===== config.mk =====
export PLATFORM = asap7
export DESIGN_NAME = adc_dac_sequencer
export DESIGN_NICKNAME = d
export VERILOG_FILES = /design/src/rtl/adc_dac_sequencer.sv
export SDC_FILE = /design/constraint.sdc
export NUM_CORES = 1
export LEC_CHECK = 0
export BUFFER_PORTS_ARGS = -buffer_cell BUFx4_ASAP7_75t_R
export CORE_ASPECT_RATIO = 1.2
export CORE_MARGIN = 1
export CORE_UTILIZATION = 32
export CORNER = TC
export CTS_BUF_LIST = BUFx8_ASAP7_75t_R BUFx16f_ASAP7_75t_R
export DETAILED_ROUTE_END_ITERATION = 12
export PLACE_DENSITY = 0.6
export SYNTH_ARGS = -nofsm -noshare
export SYNTH_HDL_FRONTEND = slang
export SYNTH_SLANG_ARGS = --single-unit

===== constraint.sdc =====
# times in ps, capacitances in fF
create_clock -name clk_i -period 850 [get_ports clk_i]
set_input_delay 42.5 -clock clk_i [delete_from_list [all_inputs] [get_ports clk_i]]
set_output_delay 42.5 -clock clk_i [all_outputs]
set_load 10 [all_outputs]

===== src/rtl/adc_dac_sequencer.sv =====
// adc_dac_sequencer: generates a frame tick and, once per tick, walks every
// channel through ADC conversion, a per-channel mode transform and a DAC write.
// Detects ticks that arrive mid-frame (overrun) and counts completed frames.
module adc_dac_sequencer #(
    parameter int DATA_W       = 16,
    parameter int NUM_CHANNELS = 2,
    parameter int DIVIDER      = 50,
    parameter int CH_W         = (NUM_CHANNELS > 1) ? $clog2(NUM_CHANNELS) : 1
) (
    input  logic                      clk_i,
    input  logic                      reset_ni,
    input  logic                      enable_i,
    input  logic [2*NUM_CHANNELS-1:0] channel_mode_i,
    output logic                      adc_start_o,
    output logic [CH_W-1:0]           adc_channel_o,
    input  logic                      adc_idle_i,
    input  logic [DATA_W-1:0]         adc_data_i,
    output logic                      dac_start_o,
    output logic [CH_W-1:0]           dac_channel_o,
    output logic [DATA_W-1:0]         dac_data_o,
    input  logic                      dac_idle_i,
    output logic                      busy_o,
    output logic                      overrun_o,
    output logic [15:0]               frame_count_o
);

    typedef enum logic [2:0] {
        ST_IDLE      = 3'd0,
        ST_ADC_START = 3'd1,
        ST_ADC_WAIT  = 3'd2,
        ST_PROCESS   = 3'd3,
        ST_DAC_START = 3'd4,
        ST_DAC_WAIT  = 3'd5
    } state_e;

    localparam int              CNT_W    = (DIVIDER > 2) ? $clog2(DIVIDER) : 1;
    localparam logic [CNT_W-1:0] CNT_LAST = CNT_W'(DIVIDER - 1);
    localparam logic [CH_W-1:0]  CH_LAST  = CH_W'(NUM_CHANNELS - 1);

    // Mode transform: pass, saturating negate, arithmetic halve, mute.
    function automatic logic [DATA_W-1:0] xform(input logic [DATA_W-1:0] x,
                                                 input logic [1:0]        mode);
        logic [DATA_W-1:0] min_v;
        min_v = {1'b1, {(DATA_W-1){1'b0}}};
        case (mode)
            2'b00:   xform = x;
            2'b01:   xform = (x == min_v) ? ~min_v : (~x + DATA_W'(1));
            2'b10:   xform = {x[DATA_W-1], x[DATA_W-1:1]};
            2'b11:   xform = {DATA_W{1'b0}};
            default: xform = {DATA_W{1'b0}};
        endcase
    endfunction

    state_e              state_q, state_d;
    logic [CNT_W-1:0]    cnt_q, cnt_d;
    logic [CH_W-1:0]     idx_q, idx_d;
    logic                seen_q, seen_d;
    logic [DATA_W-1:0]   sample_q, sample_d;
    logic                adc_start_q, adc_start_d;
    logic [CH_W-1:0]     adc_channel_q, adc_channel_d;
    logic                dac_start_q, dac_start_d;
    logic [CH_W-1:0]     dac_channel_q, dac_channel_d;
    logic [DATA_W-1:0]   dac_data_q, dac_data_d;
    logic                busy_q, busy_d;
    logic                overrun_q, overrun_d;
    logic [15:0]         frame_count_q, frame_count_d;
    logic                tick_s;
    logic [1:0]          mode_s;

    // Frame divider: free-runs while enabled, parked at zero while paused.
    always_comb begin
        tick_s = enable_i && (cnt_q == CNT_LAST);
        if (!enable_i) begin
            cnt_d = {CNT_W{1'b0}};
        end else if (cnt_q == CNT_LAST) begin
            cnt_d = {CNT_W{1'b0}};
        end else begin
            cnt_d = cnt_q + CNT_W'(1);
        end
    end

    // Sequencer next state; outputs are derived from the next state so they register cleanly.
    always_comb begin
        state_d       = state_q;
        idx_d         = idx_q;
        seen_d        = seen_q;
        sample_d      = sample_q;
        adc_channel_d = adc_channel_q;
        dac_channel_d = dac_channel_q;
        dac_data_d    = dac_data_q;
        frame_count_d = frame_count_q;
        overrun_d     = overrun_q | (tick_s & (state_q != ST_IDLE));
        mode_s        = channel_mode_i[{idx_q, 1'b0} +: 2];

        case (state_q)
            ST_IDLE: begin
                if (tick_s) begin
                    idx_d   = {CH_W{1'b0}};
                    state_d = ST_ADC_START;
                end else begin
                    state_d = ST_IDLE;
                end
            end
            ST_ADC_START: begin
                seen_d  = 1'b0;
                state_d = ST_ADC_WAIT;
            end
            ST_ADC_WAIT: begin
                // The reader must be seen busy before its idle counts as "done".
                if (seen_q && adc_idle_i) begin
                    sample_d = adc_data_i;
                    state_d  = ST_PROCESS;
                end else if (!adc_idle_i) begin
                    seen_d = 1'b1;
                end else begin
                    seen_d = seen_q;
                end
            end
            ST_PROCESS: begin
                dac_data_d    = xform(sample_q, mode_s);
                dac_channel_d = idx_q;
                state_d       = ST_DAC_START;
            end
            ST_DAC_START: begin
                seen_d  = 1'b0;
                state_d = ST_DAC_WAIT;
            end
            ST_DAC_WAIT: begin
                if (seen_q && dac_idle_i) begin
                    if (idx_q == CH_LAST) begin
                        frame_count_d = frame_count_q + 16'd1;
                        state_d       = ST_IDLE;
                    end else begin
                        idx_d   = idx_q + CH_W'(1);
                        state_d = ST_ADC_START;
                    end
                end else if (!dac_idle_i) begin
                    seen_d = 1'b1;
                end else begin
                    seen_d = seen_q;
                end
            end
            default: begin
                state_d = ST_IDLE;
            end
        endcase

        adc_start_d = (state_d == ST_ADC_START);
        dac_start_d = (state_d == ST_DAC_START);
        busy_d      = (state_d != ST_IDLE);
        if (state_d == ST_ADC_START) begin
            adc_channel_d = idx_d;
        end else begin
            adc_channel_d = adc_channel_q;
        end
    end

    // State and registered outputs, synchronous active-low reset.
    always_ff @(posedge clk_i) begin
        if (!reset_ni) begin
            state_q       <= ST_IDLE;
            cnt_q         <= {CNT_W{1'b0}};
            idx_q         <= {CH_W{1'b0}};
            seen_q        <= 1'b0;
            sample_q      <= {DATA_W{1'b0}};
            adc_start_q   <= 1'b0;
            adc_channel_q <= {CH_W{1'b0}};
            dac_start_q   <= 1'b0;
            dac_channel_q <= {CH_W{1'b0}};
            dac_data_q    <= {DATA_W{1'b0}};
            busy_q        <= 1'b0;
            overrun_q     <= 1'b0;
            frame_count_q <= 16'd0;
        end else begin
            state_q       <= state_d;
            cnt_q         <= cnt_d;
            idx_q         <= idx_d;
            seen_q        <= seen_d;
            sample_q      <= sample_d;
            adc_start_q   <= adc_start_d;
            adc_channel_q <= adc_channel_d;
            dac_start_q   <= dac_start_d;
            dac_channel_q <= dac_channel_d;
            dac_data_q    <= dac_data_d;
            busy_q        <= busy_d;
            overrun_q     <= overrun_d;
            frame_count_q <= frame_count_d;
        end
    end

    assign adc_start_o   = adc_start_q;
    assign adc_channel_o = adc_channel_q;
    assign dac_start_o   = dac_start_q;
    assign dac_channel_o = dac_channel_q;
    assign dac_data_o    = dac_data_q;
    assign busy_o        = busy_q;
    assign overrun_o     = overrun_q;
    assign frame_count_o = frame_count_q;

endmodule


==> run metrics, run 1 <==
Min-Delay Path Class in2reg; Mapped Cells 406; number of detailed-route iterations in the first pass 3; yosys warns 1; CTS H-tree lvls 3; Max-Cap Viols 0; Final setup viols 0; setup TNS 0 ps; worst-case clock buffer depth 2; reg-to-reg endpoint frame_count_o[14]$_SDFFE_PN0P_; CP endpoint kind flop; XOR/XNOR Fraction of Synth Area 0.0312; hpwl dp 764 microns; Avg Inst Size Synth 0.127 sq um; r2r setup slk 506 ps; area of the multi-input gates 27.8 sq um; post-CTS setup repair buffer count 0; RR Startpoint state_q[1]$_SDFF_PN0_; Hold Crit Endpoint cnt_q[0]$_SDFF_PP0_; post-DR vias/cell 6.49; Worst-Margin Slew 200 ps; fraction of the mapped netlist area in adder cells 0; Routed wire per std cell 1.77 microns; Final #Nets 481; Compound-Gate Fraction of Synth Area 0.256; CTS tree done; Num CTS Buffers 9; CP Data Arrival Time 380 ps; Mapped Nets 431; Register Area 19.0 sq um; RSZ-0062 raised after global routing no; sequential area share after synthesis 0.369; Detailed Route WL 995 microns; overall routing resource usage 0.0587; CP Class reg2reg; Resize count post-CTS 0; initial core utilization 0.324; FF-to-FF path depth 5; CTS sink cnt 65; peak supply drop 1.05 mV; max-slew violations 0; fraction of layout cells with a size suffix above 1 0.406; startpoint types flop; P_leak 64.5 nW; Synth area leaders DFFHQNx1 (37%), OA211x2 (5.4%), INVx1 (5.3%), OA21x2 (5.2%), AND2x2 (4.3%); hold_buf cts 0; antenna cells 0; worst relative slew slack 0.375; gr ovfl total 0; I/O pin count 63; area grow syn2layout 18.8%; CP max FO 12; IO Port Bufs 62; Final Hold Fails 0; hold path start enable_i; Yosys top cell area share 0.369; die area 215 sq um; die height 15.9 microns; vias in the first global route 3539; fmax 2900 MHz; global-route wire length before repair 1630 microns; post-layout min period 344 ps; row cnt 51; Mapped Area 51.4 sq um; leading cell types in the layout, fill and taps excluded DFFHQNx1 (65), INVx1 (64), BUFx4 (62), OA21x2 (26), AND2x2 (25); routed via count 3653; outcome completed; Root Buffer BUFx8; Clk Latency, worst-skew pair 54 ps; Area after DPL 58.8 sq um; Netlist cell types 33; worst hold stages 2; drc violations 0; CP required 886 ps; Tcrit/Tclk final 0.405; Cell Pwr Density 2970 nW/um^2; largest net degree at the start of global routing 60; commonest non-fill, non-tap cell in the layout DFFHQNx1; area leader, netlist DFFHQNx1; final instance area 61.0 sq um; fill cell count 777; DRT iter0 DRCs 99; GP Congestion 0.506; core area 158 sq um; Die Wd 13.6 microns; Reg clk slew, reported paths 15 ps; total power 0.181 mW; Final ANT Viol Nets 0; largest family of logic cells by synthesized area compound AO/OA/AOI/OAI gates; skew final 3.25 ps; FF+latch count, synth 65; post-synthesis simple-gate area fraction 0.253
## flip-flops by register name, indices dropped and copies added, names as in the netlist
signal and cells:
busy_o 1, adc_start_o 1, cnt_q 6, adc_channel_o 1, seen_q 1, sample_q 16
state_q 3, dac_data_o 16, idx_q 1, overrun_o 1, dac_channel_o 1, frame_count_o 16
dac_start_o 1
## cells in the mapped netlist (all sizes together)
| library cell | count |
|---|---|
| OR3 | 18 |
| AND3 | 24 |
| AND4 | 8 |
| OAI22 | 2 |
| AND5 | 5 |
| AO32 | 8 |
| OA31 | 4 |
| OA22 | 1 |
| AO211 | 2 |
| AO221 | 4 |
| AOI221 | 4 |
| OR5 | 3 |
| XNOR2 | 7 |
| OAI21 | 12 |
| AOI21 | 5 |
| OR4 | 6 |
| AO22 | 1 |
| NOR3 | 1 |
| OA211 | 24 |
| OA21 | 26 |
| AND2 | 25 |
| AO21 | 11 |
| XOR2 | 3 |
| DFFHQN | 65 |
| OR2 | 17 |
| AOI211 | 3 |
| INV | 62 |
| NOR2 | 10 |
| NAND2 | 22 |
| BUF | 23 |
## worst max path at each step
stage / cells after the start / slack, ps / endpoint / start
after global placement: 5 / 516 / dac_data_o[8]$_SDFFE_PN0P_ / sample_q[1]$_SDFFE_PN0P_
after detailed placement: 5 / 508 / dac_data_o[8]$_SDFFE_PN0P_ / sample_q[1]$_SDFFE_PN0P_
after floorplan: 7 / 537 / dac_data_o[8]$_SDFFE_PN0P_ / sample_q[0]$_SDFFE_PN0P_
final: 5 / 506 / frame_count_o[14]$_SDFFE_PN0P_ / state_q[1]$_SDFF_PN0_
after global routing: 5 / 495 / frame_count_o[14]$_SDFFE_PN0P_ / state_q[1]$_SDFF_PN0_
after CTS: 5 / 508 / frame_count_o[14]$_SDFFE_PN0P_ / state_q[1]$_SDFF_PN0_
## through the flow
stage                     worst slack [ps]  std cells  hold slack (ps)   util
after global placement                 516        547             62.2  0.371
after global routing                   495        563             13.1  0.385
after detailed placement               508        547             61.2  0.371
final                                  506        563             14.6  0.385
after floorplan                        537        406             45.1      -
after CTS                              508        563             13.7  0.385
## cells by family (layout without fill, tap and decap cells)
family | count (synthesis) | in the layout
AOI/OAI and AO/OA | 107 | 107
and+or+nand+nor | 139 | 139
xor gates and xnor gates | 10 | 10
buffers and inverters | 85 | 140
DFF | 65 | 65
## final cells by class
cell class,instances,area share
Clock inverter,6,0.00621
Inverter,62,0.0444
Clock buffer,10,0.0311
Multi-Input combinational cell,256,0.455
Tap cell,102,0.0487
Timing Repair Buffer,62,0.104
Sequential cell,65,0.311
## metal layers
| metal | routed length [microns] | GRT usage |
|---|---|---|
| M4 | 80 | 0.0224 |
| M7 | 0 | 0 |
| M2 | 382 | 0.124 |
| M3 | 494 | 0.120 |
| M6 | 0 | 0 |
| M5 | 37 | 0.0193 |
## worst max-delay path: stages (launching register included)
cell and delay [ps]:
DFFHQNx1 82, INVx1 40, OR3x1 48, OR5x1 88, OR4x1 50, AOI211x1 16
## report_power, final
part           switching, mW  internal, mW  total (mW)
Combinational        0.00434       0.00386     0.00825
Sequential          0.000220        0.0910      0.0913
Clock                 0.0354        0.0460      0.0815
(Power assumes the default switching activity.)
==> inputs of run 2 (changes only) <==
Settings changed: PLACE_DENSITY 0.6 to 0.62.
Clock period 850 ps to 280 ps, I/O delays scaled along.
==> run metrics, run 2 (synthesis gave the netlist of run 1 again) <==
internal power 0.418 mW (+200%); die height 15.9 microns (unchanged); fmax 3650 MHz (+26%); Detailed Route WL 1050 microns (+5.8%); Num CTS Buffers 9 (unchanged); leading cell types in the layout, fill and taps excluded DFFHQNx1 (65), INVx1 (64), BUFx4 (62), BUFx3 (38), OA21x2 (26); Resize count post-CTS 0 (unchanged); FF-to-FF path depth 6 (+1); row cnt 51 (unchanged); CP max FO 12 (unchanged); worst-case clock buffer depth 2 (unchanged); global-route wire length before repair 1690 microns (+3.7%); hpwl dp 831 microns (+8.9%); max-slew violations 0 (unchanged); post-layout min period 274 ps (-70.6 ps); Final setup viols 0 (unchanged); Worst-Margin Slew 81.4 ps (-119 ps); Clk Latency, worst-skew pair 52 ps (about the same); RR Startpoint seen_q$_SDFFE_PN0P_; overall routing resource usage 0.0613 (+0.00260); routed via count 3919 (+7.3%); area grow syn2layout 26.7%; Reg power frac 0.518 (+0.014); final worst slack 6.15 ps (-499 ps); core area 158 sq um (unchanged); fill cell count 786 (+1.2%); Critical Path Slowest Stage Cell DFFHQNx1; beginning of the critical path seen_q$_SDFFE_PN0P_; setup TNS 0 ps (unchanged); Root Buffer BUFx8; Cell Pwr Density 8220 nW/um^2 (+180%); CP max stage delay 53 ps (-34 ps); GP Congestion 0.523 (+3.5%); gr ovfl total 0 (unchanged); RSZ-0062 raised after global routing no; CP Data Arrival Time 309 ps (-71 ps); Final #Nets 529 (+10%); vias in the first global route 3729 (+5.4%); Die Wd 13.6 microns (unchanged); skew final 2.86 ps (-0.389 ps); worst relative slew slack 0.746 (+0.371); Stages on worst setup path 6 (+1); CP Class reg2reg; CTS sink cnt 65 (unchanged); Final Hold Fails 0 (unchanged); fraction of layout cells with a size suffix above 1 0.462 (+0.0560); CTS H-tree lvls 3 (unchanged); hold path start enable_i; post-DR vias/cell 6.41 (-1.1%); CP delay by family, top simple AND/OR/NAND/NOR gates; CP required 316 ps (-570 ps); worst hold stages 3 (+1); largest net degree at the start of global routing 32 (-47%); P_leak 72.8 nW (+13%); antenna cells 0 (unchanged); I/O pin count 63 (unchanged); Min-Delay Path Class in2reg; CTS tree done; Max-Cap Viols 0 (unchanged); DRT iter0 DRCs 116 (+17%); IO Port Bufs 62 (unchanged); Reg clk slew, reported paths 15 ps (about the same); crit-path cells OR2x2 > OR3x1 > OR5x1 > BUFx6f > OR4x1 > AOI211x1; Final ANT Viol Nets 0 (unchanged); peak supply drop 2.12 mV (+100%); commonest non-fill, non-tap cell in the layout DFFHQNx1; Sw Ratio 0.219 (-0.00169); Clock power frac 0.426 (-0.024); die area 215 sq um (unchanged); Worst Path Buf+Inv 1 (unchanged); startpoint types flop; CP endpoint kind flop; drc violations 0 (unchanged); initial core utilization 0.324 (unchanged); Routed wire per std cell 1.72 microns (-2.5%); number of detailed-route iterations in the first pass 4 (+1); worst slack, placed 9.33 ps (-499 ps); Comb pwr share 0.056 (+0.010); outcome completed; net switching power 0.117 mW (+190%); Tcrit/Tclk final 0.978 (+0.573)
run 2: worst register-to-register path, stage by stage, from the launching register on:
cell      delay (ps)
DFFHQNx1          53
OR2x2             30
OR3x1             37
OR5x1             53
BUFx6f            26
OR4x1             44
AOI211x1          15
run 2: power by group through the flow:
stage	logic, mW	clock network (mW)	registers [mW]
after CTS	0.0300	0.230	0.277
after global placement	0.0283	0	0.286
after global routing	0.0313	0.238	0.277
after floorplan	0.0150	0	0.286
after detailed placement	0.0286	0	0.286
final	0.0301	0.228	0.277
run 2: layer usage:
layer | share of wire | vias to the layer above | wire [microns] | track usage
M1 | - | 1603 | - | -
M2 | 0.37 | 2109 | 393 | 0.122
M3 | 0.53 | 159 | 554 | 0.134
M4 | 0.063 | 48 | 66 | 0.0180
M5 | 0.037 | 0 | 39 | 0.0218
M6 | 0 | 0 | 0 | 0
M7 | 0 | - | 0 | 0
run 2: worst paths after layout:
path / to / slack, ps
max reg2reg: frame_count_o[14]$_SDFFE_PN0P_ / 6
min reg2reg: dac_data_o[3]$_SDFFE_PN0P_ / 62
min: cnt_q[0]$_SDFF_PP0_ / 5
max: frame_count_o[14]$_SDFFE_PN0P_ / 6
run 2: cell type report:
| cell class | instances | area (sq um) | area share |
|---|---|---|---|
| clock buffer | 10 | 1.75 | 0.0269 |
| tap | 102 | 2.97 | 0.0457 |
| timing repair buffer | 110 | 10.6 | 0.163 |
| multi-input combinational | 256 | 27.8 | 0.427 |
| inverter | 62 | 2.73 | 0.0419 |
| sequential | 65 | 19.0 | 0.291 |
| clock inverter | 6 | 0.321 | 0.00493 |
run 2: timing repair:
| action | 4_1_cts | 5_1_grt |
|---|---|---|
| setup buffers | 0 | 4 |
| setup endpoints to repair | 0 | 2 |
| hold buffers | 6 | 1 |
| endpoints found under the hold margin | 6 | 1 |
run 2: metrics by stage:
stage                     instance area, sq um  hold slack [ps]  total power [mW]  utilization  cells
final                                     65.1             4.80             0.535        0.411    611
after global routing                      65.1             2.42             0.546        0.411    611
after CTS                                 64.7           0.0238             0.537        0.408    606
after global placement                    62.2             43.5             0.314        0.393    584
after floorplan                           51.5             16.6             0.301            -    406
after detailed placement                  62.2             43.6             0.314        0.393    584
==> inputs of run 3 (changes only) <==
Settings changed: PLACE_DENSITY 0.62 to 0.6.
Clock period 280 ps to 320 ps, I/O delays scaled along.
==> run metrics, run 3 (synthesis gave the netlist of run 1 again) <==
IO Port Bufs 62 (unchanged); DRT iter0 DRCs 82 (-29%); CP required 356 ps (+40 ps); P_leak 68.8 nW (-5.4%); Layout Cells excl Fill 590 (-3.4%); Worst-Margin Slew 98.9 ps (+17.5 ps); worst slack, placed 23.9 ps (+14.6 ps); hpwl dp 833 microns (+0.23%); routed wl M3 537 microns (-3.1%); antenna cells 0 (unchanged); Detailed Route WL 1050 microns (-0.47%); CP max stage delay 87 ps (+34 ps); Worst Path Buf+Inv 0 (-1); CTS tree done; vias in the first global route 3615 (-3.1%); fill cell count 820 (+4.3%); Max-Cap Viols 0 (unchanged); fraction of layout cells with a size suffix above 1 0.436 (-0.0252); setup TNS 0 ps (unchanged); Num CTS Buffers 9 (unchanged); worst-case clock buffer depth 2 (unchanged); hold_buf cts 1 (-5); Root Buffer BUFx8; crit-path cells OR4x1 > OR5x1 > OR4x1 > AOI211x1; CP delay by family, top simple AND/OR/NAND/NOR gates; startpoint types flop; overall routing resource usage 0.0615 (+0.000186); CP max FO 12 (unchanged); worst relative slew slack 0.691 (-0.0548); post-layout min period 301 ps (+26.7 ps); worst hold slack 2.95 ps (-1.85 ps); peak supply drop 3.06 mV (+44%); Reg clk slew, reported paths 14 ps (about the same); CTS sink cnt 65 (unchanged); Clk Latency, worst-skew pair 52 ps (about the same); r2r setup slk 19 ps (+13 ps); post-CTS setup repair buffer count 0 (unchanged); RSZ-0062 raised after global routing no; wl on M2 408 microns (+3.8%); leading cell types in the layout, fill and taps excluded INVx1 (65), DFFHQNx1 (65), BUFx4 (62), OA21x2 (26); drc violations 0 (unchanged); Final Hold Fails 0 (unchanged); routed via count 3750 (-4.3%); outcome completed; GP Congestion 0.527 (+0.75%); reg-to-reg endpoint frame_count_o[14]$_SDFFE_PN0P_; final worst slack 19.4 ps (+13.3 ps); die area 215 sq um (unchanged); fmax 3330 MHz (-8.9%); worst hold stages 2 (-1); Min-Delay Path Class in2reg; FF-to-FF path depth 4 (-2); CTS H-tree lvls 3 (unchanged); CP most frequent cell OR4x1; global-route wire length before repair 1690 microns (+0.42%); Die Wd 13.6 microns (unchanged); CP Data Arrival Time 336 ps (+27 ps); Final #Nets 508 (-4.0%); post-DR vias/cell 6.36 (-0.91%); gr ovfl total 0 (unchanged); final instance area 63.2 sq um (-3.0%); CP endpoint kind flop; Critical Path Slowest Stage Cell OR5x1; area grow syn2layout 22.9%; Final setup viols 0 (unchanged); CP Class reg2reg; I/O pin count 63 (unchanged); Routed wire per std cell 1.78 microns (+3.1%); skew final 2.72 ps (-0.144 ps); die height 15.9 microns (unchanged); dpl cells 572 (-2.1%); hold path start adc_data_i[12]; RR Startpoint idx_q$_SDFF_PN0_; max-slew violations 0 (unchanged); initial core utilization 0.324 (unchanged); Tcrit/Tclk final 0.939 (-0.0388); Final ANT Viol Nets 0 (unchanged); Area after DPL 60.9 sq um (-2.0%); Resize count post-CTS 0 (unchanged); Cell Pwr Density 7360 nW/um^2 (-10%); core area 158 sq um (unchanged); row cnt 51 (unchanged); number of detailed-route iterations in the first pass 3 (-1); Hold Crit Endpoint sample_q[12]$_SDFFE_PN0P_; largest net degree at the start of global routing 41 (+28%); M4 WL 70 microns (+6.1%)
run 3: changes by cell type in the layout (fill, tap and decap cells not counted):
cell / delta
BUFx3: -13
BUFx2: -5
BUFx6f: -3
INVx1: +1
INVx2: -1
run 3: how the worst max path moves through the flow:
stage,start,to,slack (ps),cells past startpoint
4_1_cts,idx_q$_SDFF_PN0_,frame_count_o[14]$_SDFFE_PN0P_,19,4
3_5_place_dp,idx_q$_SDFF_PN0_,frame_count_o[14]$_SDFFE_PN0P_,24,4
2_1_floorplan,sample_q[0]$_SDFFE_PN0P_,dac_data_o[8]$_SDFFE_PN0P_,7,7
3_3_place_gp,idx_q$_SDFF_PN0_,frame_count_o[14]$_SDFFE_PN0P_,26,4
6_report,idx_q$_SDFF_PN0_,frame_count_o[14]$_SDFFE_PN0P_,19,4
5_1_grt,idx_q$_SDFF_PN0_,frame_count_o[14]$_SDFFE_PN0P_,10,4
run 3: stage by stage:
| stage | power [mW] | utilization |
|---|---|---|
| 6_report | 0.465 | 0.399 |
| 5_1_grt | 0.477 | 0.399 |
| 4_1_cts | 0.468 | 0.398 |
| 3_5_place_dp | 0.274 | 0.385 |
| 3_3_place_gp | 0.274 | 0.385 |
| 2_1_floorplan | 0.263 | - |
run 3: worst register-to-register path, stage by stage (launching register included):
cell      delay, ps
DFFHQNx1         72
OR4x1            58
OR5x1            87
OR4x1            51
AOI211x1         16
run 3: layer usage:
layer  vias to the layer above  part of all wire  GRT usage
M4                          41             0.067     0.0208
M1                        1561                 -          -
M7                           -                 0          0
M2                        2011              0.39      0.128
M3                         137              0.51      0.131
M6                           0                 0          0
M5                           0             0.030     0.0169
run 3: layout make-up:
class | instances | area (sq um) | share of cell area
clock buffers | 10 | 1.75 | 0.0277
clock inverters | 6 | 0.321 | 0.00508
inverters | 62 | 2.71 | 0.0429
multi-input cells | 256 | 27.8 | 0.440
flip-flops and latches | 65 | 19.0 | 0.300
well taps | 102 | 2.97 | 0.0471
repair buffers | 89 | 8.66 | 0.137
run 3: power by group:
part | total [mW] | internal [mW] | switching [mW]
Clock | 0.198 | 0.110 | 0.0881
Combinational | 0.0242 | 0.0119 | 0.0122
Sequential | 0.243 | 0.242 | 0.000552
